[config.mk]
export PLATFORM = asap7
export DESIGN_NAME = intra_net_tile_addr_gen
export DESIGN_NICKNAME = d
export VERILOG_FILES = /design/src/rtl/intra_net_pkg.sv /design/src/rtl/intra_net_delay_line.sv /design/src/rtl/intra_net_tile_addr_gen.sv
export SDC_FILE = /design/constraint.sdc
export NUM_CORES = 1
export LEC_CHECK = 0
export ABC_AREA = 0
export BUFFER_PORTS_ARGS = -buffer_cell BUFx2_ASAP7_75t_R
export CORE_UTILIZATION = 45
export CORNER = WC
export CTS_BUF_LIST = BUFx8_ASAP7_75t_R
export CTS_CLUSTER_DIAMETER = 30
export CTS_CLUSTER_SIZE = 28
export DETAILED_ROUTE_END_ITERATION = 8
export PLACE_DENSITY = 0.67
export SLEW_MARGIN = 0
export SYNTH_ARGS = -nofsm -noshare
export SYNTH_HDL_FRONTEND = slang
export SYNTH_SLANG_ARGS = --single-unit
export TNS_END_PERCENT = 1
[constraint.sdc]
# times in ps, capacitances in fF
create_clock -name clk -period 880 [get_ports clk]
set_input_delay 88 -clock clk [delete_from_list [all_inputs] [get_ports clk]]
set_output_delay 88 -clock clk [all_outputs]
set_load 0.5 [all_outputs]
[src/rtl/intra_net_pkg.sv]
// Shared types for the Intra_net tile address sequencer: FSM states, tile coordinates
// and the row-major coordinate step used by both the read and write sides.
package intra_net_pkg;

  localparam int IDX_W       = 4;
  localparam int MAX_LAT_DEF = 16;
  localparam int LAT_W       = $clog2(MAX_LAT_DEF + 1);

  typedef enum logic [1:0] {
    IDLE  = 2'd0,
    READ  = 2'd1,
    DRAIN = 2'd2,
    DONE  = 2'd3
  } state_t;

  typedef struct packed {
    logic [IDX_W-1:0] r;
    logic [IDX_W-1:0] c;
  } tile_coord_t;

  function automatic tile_coord_t coord_step(input tile_coord_t p, input logic [IDX_W-1:0] cols_m1);
    tile_coord_t n;
    if (p.c == cols_m1) begin
      n.r = p.r + 1'b1;
      n.c = '0;
    end else begin
      n.r = p.r;
      n.c = p.c + 1'b1;
    end
    return n;
  endfunction

endpackage

[src/rtl/intra_net_delay_line.sv]
// Shift register carrying {valid, last} from the read strobe to the write strobe,
// with a runtime tap so the write side sees the read stream cfg_lat advancing cycles later.
module intra_net_delay_line #(
  parameter int MAX_LAT = 16,
  parameter int LW      = $clog2(MAX_LAT + 1)
) (
  input  logic          clk,
  input  logic          reset,
  input  logic          clear,
  input  logic          shift,
  input  logic          in_valid,
  input  logic          in_last,
  input  logic [LW-1:0] lat,
  output logic          out_valid,
  output logic          out_last
);

  logic [MAX_LAT-1:0] v_q;
  logic [MAX_LAT-1:0] l_q;

  always_ff @(posedge clk) begin
    if (reset || clear) begin
      v_q <= '0;
      l_q <= '0;
    end else if (shift) begin
      v_q[0] <= in_valid;
      l_q[0] <= in_last;
      for (int i = 1; i < MAX_LAT; i++) begin
        v_q[i] <= v_q[i-1];
        l_q[i] <= l_q[i-1];
      end
    end
  end

  // Latencies beyond the line depth saturate at the deepest stage.
  always_comb begin
    out_valid = v_q[MAX_LAT-1];
    out_last  = l_q[MAX_LAT-1];
    if (lat == '0) begin
      out_valid = in_valid;
      out_last  = in_last;
    end else begin
      for (int i = 1; i < MAX_LAT; i++) begin
        if (lat == LW'(i)) begin
          out_valid = v_q[i-1];
          out_last  = l_q[i-1];
        end
      end
    end
  end

endmodule

[src/rtl/intra_net_tile_addr_gen.sv]
// Tile address sequencer: linear output-buffer reads, row-strided activation-buffer writes
// delayed by the cast-pipeline latency, with a done pulse after the last write.
module intra_net_tile_addr_gen
  import intra_net_pkg::*;
#(
  parameter int ADDR_WIDTH = 10,
  parameter int IDX_WIDTH  = IDX_W,
  parameter int MAX_LAT    = MAX_LAT_DEF
) (
  input  logic                             clk,
  input  logic                             reset,
  input  logic                             start,
  input  logic                             hold,
  input  logic [ADDR_WIDTH-1:0]            O_base_addr,
  input  logic [ADDR_WIDTH-1:0]            A_base_addr,
  input  logic [ADDR_WIDTH-1:0]            A_stride,
  input  logic [IDX_WIDTH-1:0]             cfg_rows_m1,
  input  logic [IDX_WIDTH-1:0]             cfg_cols_m1,
  input  logic [$clog2(MAX_LAT+1)-1:0]     cfg_lat,
  output logic                             O_rd_en,
  output logic [ADDR_WIDTH-1:0]            O_addr,
  output logic                             A_w_en,
  output logic [ADDR_WIDTH-1:0]            A_addr,
  output logic                             busy,
  output logic                             done
);

  localparam int LW = $clog2(MAX_LAT + 1);

  state_t                state_q, state_d;
  logic [ADDR_WIDTH-1:0] o_addr_q, a_addr_q, a_row_q, stride_q;
  logic [IDX_WIDTH-1:0]  rows_m1_q, cols_m1_q;
  logic [LW-1:0]         lat_q;
  tile_coord_t           o_pos_q, a_pos_q;
  logic                  rd_q;
  logic                  accept, o_last, o_issue, a_issue, tap_valid, tap_last;

  assign accept  = (state_q == IDLE) && start && !hold;
  assign o_last  = (o_pos_q.r == rows_m1_q) && (o_pos_q.c == cols_m1_q);
  assign o_issue = rd_q && !hold;
  assign a_issue = tap_valid && !hold;

  intra_net_delay_line #(.MAX_LAT(MAX_LAT), .LW(LW)) u_delay (
    .clk       (clk),
    .reset     (reset),
    .clear     (accept),
    .shift     (!hold),
    .in_valid  (rd_q),
    .in_last   (o_last),
    .lat       (lat_q),
    .out_valid (tap_valid),
    .out_last  (tap_last)
  );

  always_ff @(posedge clk) begin
    if (reset) state_q <= IDLE;
    else       state_q <= state_d;
  end

  // With zero latency the final read and final write land in the same cycle.
  always_comb begin
    state_d = state_q;
    if (!hold) begin
      case (state_q)
        IDLE:    if (start) state_d = READ;
        READ:    if (o_issue && o_last) state_d = (a_issue && tap_last) ? DONE : DRAIN;
        DRAIN:   if (a_issue && tap_last) state_d = DONE;
        DONE:    state_d = IDLE;
        default: state_d = IDLE;
      endcase
    end
  end

  always_ff @(posedge clk) begin
    if (reset) begin
      o_addr_q  <= '0;
      a_addr_q  <= '0;
      a_row_q   <= '0;
      stride_q  <= '0;
      rows_m1_q <= '0;
      cols_m1_q <= '0;
      lat_q     <= '0;
      o_pos_q   <= '0;
      a_pos_q   <= '0;
      rd_q      <= 1'b0;
    end else if (!hold) begin
      if (accept) begin
        o_addr_q  <= O_base_addr;
        a_addr_q  <= A_base_addr;
        a_row_q   <= A_base_addr;
        stride_q  <= A_stride;
        rows_m1_q <= cfg_rows_m1;
        cols_m1_q <= cfg_cols_m1;
        lat_q     <= cfg_lat;
        o_pos_q   <= '0;
        a_pos_q   <= '0;
        rd_q      <= 1'b1;
      end else begin
        if (rd_q) begin
          if (o_last) begin
            rd_q <= 1'b0;
          end else begin
            o_addr_q <= o_addr_q + 1'b1;
            o_pos_q  <= coord_step(o_pos_q, cols_m1_q);
          end
        end
        // The final write leaves the address in place rather than stepping past the tile.
        if (tap_valid && !tap_last) begin
          if (a_pos_q.c == cols_m1_q) begin
            a_row_q  <= a_row_q + stride_q;
            a_addr_q <= a_row_q + stride_q;
          end else begin
            a_addr_q <= a_addr_q + 1'b1;
          end
          a_pos_q <= coord_step(a_pos_q, cols_m1_q);
        end
      end
    end
  end

  assign O_rd_en = o_issue;
  assign O_addr  = o_addr_q;
  assign A_w_en  = a_issue;
  assign A_addr  = a_addr_q;
  assign busy    = (state_q != IDLE);
  assign done    = (state_q == DONE) && !hold;

endmodule

# After elaboration in Yosys (flattened, before gate mapping)
# Cells that the tools add are included.
# word_totals
register_bits,104
inputBits,47
wordCells,129
# op_classes
add_sub_neg,7
eq_ne,25
muxes,56
bitwise_logic,1
reduce_logical,25
# op_table
op,n
10-bit two-way mux,9
8-bit two-way mux,7
"5-bit by 4-bit == test with 1-bit output, second input constant",8
1-bit two-way mux,36
"10-bit by 1-bit adder with 10-bit output, second input constant",2
"5-bit by 3-bit == test with 1-bit output, second input constant",4
"4-bit by 1-bit adder with 4-bit output, second input constant",4
4-bit == test,3
10-bit adder,1
"5-bit by 2-bit == test with 1-bit output, second input constant",2
2-bit nonzero test,5
1-bit logical AND,9
2-bit one-hot mux with 4 select lines,1
4-bit AND reduction,2
2-bit two-way mux,3
"2-bit inequality test, second input constant",3
3-bit AND reduction,2
"5-bit by 1-bit == test with 1-bit output, second input constant",1
5-bit logical NOT,1
"2-bit == test, second input constant",2
2-bit AND reduction,2
"2-bit by 1-bit == test with 1-bit output, second input constant",1
1-bit logical NOT,2
2-bit logical NOT,1
other kinds (3),3

# Longest topological paths before layout
# Gate-level depths: netlist of run 1.
# logic_depth
depth_word,22
mapped_depth,18
mapped_depth_nobuf,18

# Hierarchy
# Synthesis of run 1 repeated with hierarchy kept, for this count alone.
# hier_totals
cells_unflattened,756
hier_area_um2,92.656
# by_module_without_submodules
mod,n_inst,cells_each,area_per_inst_um2
intra_net_tile_addr_gen,1,511,64.137
intra_net_delay_line,1,245,28.518

# Worst setup path after synthesis of run 1
# Ideal clock, no wire load.
# synth_timing
kind,register to register
start,register stride_q[0]
end,"register a_addr_q[7], in the netlist A_addr[7]"
setup_ps,9.2
arrival_time_ps,739.6
required_ps,870.8
path_slack_ps,131.3
stages_incl_launch_ff,19
period_less_slack_ps,748.7
path_cell_list,DFFHQNx1 > NOR2x1 > FAx1 > INVx1 > FAx1 > MAJx2 > MAJx2 > INVx1 > FAx1 > INVx1 > FAx1 > XOR2x2 > XNOR2x2 > OR2x2 > INVx1 > AO21x1 > NAND2x1 > OA211x2 > OA21x2
# synth_between
elab_chain_len,4
# synth_rtl
item,line_no,rtl
from (decl),intra_net_tile_addr_gen.sv:31,"logic [ADDR_WIDTH-1:0] o_addr_q, a_addr_q, a_row_q, stride_q;"
from (signal assigned),intra_net_tile_addr_gen.sv:91,stride_q <= A_stride;
10-bit adder,intra_net_tile_addr_gen.sv:111,a_addr_q <= a_row_q + stride_q;
10-bit two-way mux,intra_net_tile_addr_gen.sv:109,if (a_pos_q.c == cols_m1_q) begin
10-bit two-way mux,intra_net_tile_addr_gen.sv:108,if (tap_valid && !tap_last) begin
10-bit two-way mux,intra_net_tile_addr_gen.sv:87,if (accept) begin
to (signal assigned),intra_net_tile_addr_gen.sv:89,a_addr_q <= A_base_addr;
to (signal assigned),intra_net_tile_addr_gen.sv:111,
to (signal assigned),intra_net_tile_addr_gen.sv:113,a_addr_q <= a_addr_q + 1'b1;
to (decl),intra_net_tile_addr_gen.sv:31,
# Every way passes these cells. The select of a mux whose other input is x is not followed.
# A chain may end at the register's enable or synchronous reset.

# Worst setup path in the final report of run 1
# Same ends and word-level chain as after synthesis.

==> results of run 1 <==
final timing paths:
check,slack (ps),depth (start not counted),start,to
min reg2reg,91,1,A_addr[9],A_addr[9]
min,44,3,A_base_addr[7],a_row_q[7]
max reg2reg,90,18,stride_q[0],A_addr[7]
max,90,18,stride_q[0],A_addr[7]
cell families after synthesis:
family          after synthesis  share of synthesized area
compound gates              183                      0.239
xor+xnor                     34                     0.0610
fa+ha+maj                    11                     0.0202
buf+inv                     174                      0.120
flops                       100                      0.326
simple gates                230                      0.233
routing by layer:
layer  track usage  up-vias  share of wire
M1               -     2411              -
M2           0.181     3376           0.41
M3           0.157      295           0.48
M4          0.0212       63          0.068
M5          0.0266        0          0.043
M6               0        0              0
M7               0        -              0
report_power, final:
| part | internal [mW] | switching (mW) | leakage [nW] |
|---|---|---|---|
| combinational | 0.0374 | 0.0347 | 814 |
| clock | 0.0299 | 0.0384 | 37.5 |
| sequential | 0.118 | 0.00851 | 268 |
cell type report:
class	instances	area [um^2]
clock buffer	9	1.57
clock inverter	7	0.525
fill	1004	100
inverter	77	3.43
multi-input combinational	458	49.5
sequential	100	29.2
tap	102	2.97
timing repair buffer	78	5.74
layout by cell type (no fill, tap or decap), drive strengths merged, types with 2 or more instances in the layout:
cell type	n
AO21	41
MAJ	6
OR3	12
BUF	87
OAI21	7
OA21	28
AOI211	8
DFFHQN	100
AOI221	10
OR4	13
XNOR2	23
OA211	72
AND5	3
NOR2	31
AO22	2
NAND2	74
XOR2	11
AO221	3
OR5	5
AND3	30
AND4	7
AO32	2
INV	84
AND2	36
AOI21	6
FA	5
AOI22	2
OR2	18
state kept, by name (all words and copies together) (netlist names), 5 cells and up:
signal / cells
u_delay.v_q: 16
lat_q: 5
o_pos_q: 8
u_delay.l_q: 16
A_addr: 10
stride_q: 10
O_addr: 10
a_row_q: 10
stage by stage:
stage / setup slack (ps) / cell area (um^2) / std cells / utilization
5_1_grt: 55.3 / 92.9 / 831 / 0.480
6_report: 90.1 / 92.9 / 831 / 0.480
4_1_cts: 83.5 / 92.9 / 831 / 0.480
3_5_place_dp: 88.3 / 90.8 / 815 / 0.469
2_1_floorplan: 131 / 89.3 / 732 / -
3_3_place_gp: 97.9 / 90.8 / 815 / 0.469
worst min-delay path, stage by stage:
cell	delay [ps]
BUFx2	26
OAI21x1	17
AOI211x1	15
==> impl_metrics.csv, run 1 <==
group,metric,value,unit
setup_path,worstSetupPathType,"reg -> reg",
setup_path,crit_buf_inv,4,
clocking,cts_resized,0,
timing,fin_crit,790,ps
job,drv_cap,0,
setup_path,cp_slowest_cell,"DFFHQNx1",
setup_path,crit_family,"adder cells",
min_path,min_path_type,"in -> reg",
yosys,synth.yosys.seq_area_share,0.326,
timing,setup_tns,0,ps
power_and_ir_drop,ir_drop,1270,uV
setup_path,worst_setup_path_end_kind,"flip-flop",
yosys,async_flop_share,0,
yosys,synth_top_area_share,0.326,
drt,drc,0,
layout,n_antenna_cell,0,
clocking,numCtsBuffers,9,
place,gp_congestion,0.549,
clocking,clock-sinks,100,
drt,drt-total-wl,1690,um
setup_path,required,955,ps
layout,layout-drive-gt1-share,0.405,
timing,max_slew_margin,0.200,
yosys,synthCells,732,
floorplanning,die_y,16.1,um
setup_path,worst_setup_path_start_kind,"flip-flop",
yosys,synth_top_cell_by_area,"DFFHQNx1",
floorplanning,die_width,16.1,um
place,port_buffers,70,
clocking,cts_tree,"done",
grt,grt_pass1_wl,2750,um
layout,area_growth_syn_to_layout,3.93,%
drt,wl_m3,812,um
setup_path,path_max_fanout,4,
timing,final.setup_skew,5.35,ps
yosys,ys.flop_type,"DFFHQNx1",
place,hpwl,1200,um
power_and_ir_drop,power,268,uW
setup_path,cp_slowest_stage_delay,106,ps
layout,nets,776,
clocking,clock_path_buffers,2,
power_and_ir_drop,p_leak,1120,nW
yosys,yosysMostFrequentCell,"DFFHQNx1",
yosys,yosys_warnings,1,
yosys,synth_cell_types,38,
setup_path,worstPathArrival,865,ps
yosys,synth_fp_nets,784,
clocking,hold_buffers,0,
timing,rsz0062_at_grt,"no",
timing,holdWs,43.7,ps
clocking,h-tree-depth,3,
grt,grt_overflow,0,
drt,wl_per_cell,2.03,um
timing,tightest_slew,256,ps
yosys,syn_area_per_cell,0.122,um^2
setup_path,crit_path_cell_trace,"NOR2x1 > FAx1 > INVx1 > FAx1 > MAJx2 > MAJx2 > INVx1 > FAx1 > INVx1 > FAx1 > XOR2x2 > XNOR2x2 > OR2x2 > INVx1 > AO21x1 > NAND2x1 > OA211x2 > OA21x2",
floorplanning,row_count,51,
yosys,synth.area.top_cells,"DFFHQNx1 (33%), OA211x2 (9.4%), BUFx2 (7.4%)",
timing,max_freq,1270,MHz
grt,grt_use_total,0.0792,
grt,grt_max_degree,45,
timing,finalHoldViolations,0,
drt,m4RoutedLength,115,um
yosys,netlist_area,89.3,um^2
clocking,clk_latency,79,ps
yosys,synth-seq-cells,100,
timing,finalSetupViolations,0,
drt,drt-vias-per-instance,7.39,
clocking,clk_pin_slew_worst_paths,30,ps
drt,vias,6145,
floorplanning,ios,71,
floorplanning,dieArea,259,um^2
drt,wl_m2,690,um
floorplanning,initial_core_util,0.462,
timing,fin_crit_sh,0.898,
drt,ant_nets,0,
yosys,synth_common_cells,"DFFHQNx1 (100), BUFx2 (91), INVx1 (76)",
power_and_ir_drop,power_density,2880,mW/mm^2
clocking,post-cts-setup-buffers,0,
timing,drv_slew,0,
drt,drt-initial-drc-count,141,
run_status,status,"completed",
clocking,root_buffer,"BUFx8",
grt,grt_pass1_vias,5792,
floorplanning,core,193,um^2
drt,dr.pass1.iters,4,
No activity file was read; power rests on OpenSTA's default activity.
==> inputs of run 2 (changes only) <==
--- a/config.mk
+++ b/config.mk
@@ -9,2 +9,3 @@
 export BUFFER_PORTS_ARGS = -buffer_cell BUFx2_ASAP7_75t_R
+export CORE_MARGIN = 2
 export CORE_UTILIZATION = 45
==> constraint.sdc (replaced) <==
# times in ps, capacitances in fF
create_clock -name clk -period 1020 [get_ports clk]
set_input_delay 51 -clock clk [delete_from_list [all_inputs] [get_ports clk]]
set_output_delay 51 -clock clk [all_outputs]
set_load 0.5 [all_outputs]
==> impl_metrics.csv, run 2 (synthesized netlist as in run 1, its figures left out) <==
group,metric,value,unit
run_status,status,"completed",
clocking,clock-sinks,100,
setup_path,worstPathArrival,865,ps
setup_path,worst_setup_path_start_kind,"flip-flop",
floorplanning,initial_core_util,0.464,
drt,drt-vias-per-instance,7.36,
min_path,hold_path_startpoint,"A_base_addr[7]",
power_and_ir_drop,ir_drop,736,uV
floorplanning,row_count,51,
setup_path,crit_path_cell_trace,"NOR2x1 > FAx1 > INVx1 > FAx1 > MAJx2 > MAJx2 > INVx1 > FAx1 > INVx1 > FAx1 > XOR2x2 > XNOR2x2 > OR2x2 > INVx1 > AO21x1 > NAND2x1 > OA211x2 > OA21x2",
power_and_ir_drop,power_density,2530,mW/mm^2
drt,vias,6068,
grt,grt_max_degree,71,
clocking,numCtsBuffers,9,
place,hpwl,1250,um
setup_path,reg2reg_slack,229,ps
layout,area_growth_syn_to_layout,3.75,%
power_and_ir_drop,p_leak,1120,nW
grt,grt_pass1_wl,2800,um
timing,rsz0062_at_grt,"no",
timing,holdWs,9.74,ps
layout,nets,772,
timing,finalHoldViolations,0,
setup_path,r2r-start,"stride_q[0]",
clocking,clk_latency,78,ps
grt,grt_overflow,0,
drt,drt-total-wl,1750,um
drt,drc,0,
clocking,cts_tree,"done",
timing,fin_crit_sh,0.775,
job,drv_cap,0,
timing,drv_slew,0,
grt,grt_pass1_vias,5886,
drt,dr.pass1.iters,4,
setup_path,cp_slowest_cell,"DFFHQNx1",
layout,final_common_cell,"DFFHQNx1",
timing,fin_crit,791,ps
layout,layout-drive-gt1-share,0.400,
timing,finalSetupViolations,0,
floorplanning,dieArea,327,um^2
drt,m4RoutedLength,128,um
timing,max_slew_margin,0.241,
place,port_buffers,70,
clocking,clock_path_buffers,2,
clocking,cts_resized,0,
drt,ant_nets,0,
clocking,post-cts-setup-buffers,0,
layout,n_antenna_cell,0,
setup_path,worstSetupPathType,"reg -> reg",
timing,max_freq,1270,MHz
timing,tightest_slew,243,ps
layout,final_cell_mix,"DFFHQNx1 (100), INVx1 (75), NAND2x1 (73)",
drt,wl_per_cell,2.12,um
setup_path,worst_setup_path_end_kind,"flip-flop",
floorplanning,core,193,um^2
clocking,h-tree-depth,3,
grt,grt_use_total,0.0647,
setup_path,path_max_fanout,4,
floorplanning,ios,71,
floorplanning,die_width,18.1,um
setup_path,required,1094,ps
layout,reg_top3,"u_delay.l_q x16, u_delay.v_q x16",
timing,final.setup_skew,4.66,ps
clocking,hold_buffers,0,
clocking,clk_pin_slew_worst_paths,27,ps
min_path,min_path_type,"in -> reg",
setup_path,startpoint,"stride_q[0]",
timing,setup_tns,0,ps
floorplanning,die_y,18.1,um
setup_path,cp_slowest_stage_delay,105,ps
drt,wl_m2,691,um
drt,wl_m3,821,um
clocking,root_buffer,"BUFx8",
place,gp_congestion,0.545,
drt,drt-initial-drc-count,203,
[run 2: critical path: cells and delay by family (launching register included)]
kind	cells	cell delay (ps)
adders and majority gates	6	277
AOI/OAI and AO/OA	3	129
DFF	1	105
xor gates and xnor gates	2	101
buffers and inverters	4	92
and+or+nand+nor	3	82
[run 2: worst paths after layout]
path / cells past startpoint / to
worst min register to register: 1 / a_row_q[2]
worst max-delay path: 18 / A_addr[7]
worst max register to register: 18 / A_addr[7]
worst min-delay path: 3 / a_row_q[7]
[run 2: through the flow]
step / setup WS, ps / power, mW / instance area, um^2 / instances / util
2_1_floorplan: 271 / 0.169 / 89.3 / 732 / -
3_3_place_gp: 236 / 0.174 / 90.5 / 811 / 0.470
3_5_place_dp: 233 / 0.175 / 90.5 / 811 / 0.470
4_1_cts: 227 / 0.235 / 92.7 / 825 / 0.481
5_1_grt: 197 / 0.241 / 92.7 / 825 / 0.481
6_report: 229 / 0.234 / 92.7 / 825 / 0.481
[run 2: per-layer routing]
metal / up-vias / GRT usage / part of all wire
M1: 2401 / - / -
M3: 285 / 0.126 / 0.47
M5: 2 / 0.0296 / 0.063
M4: 73 / 0.0182 / 0.073
M7: - / 0 / 0
M6: 0 / 0 / 0
M2: 3307 / 0.142 / 0.39
[run 2: final cells by class]
type,instances,area (um^2)
clock buffers,12,2.10
clock inverters,2,0.131
fillers,965,99.9
inverters,77,3.43
multi-input cells,458,49.5
flip-flops and latches,100,29.2
well taps,102,2.97
repair buffers,74,5.45
[run 2: where the power goes]
part | leakage [nW] | internal, mW | switching [mW]
clock network | 41.4 | 0.0317 | 0.0304
logic | 810 | 0.0322 | 0.0298
registers | 268 | 0.102 | 0.00737
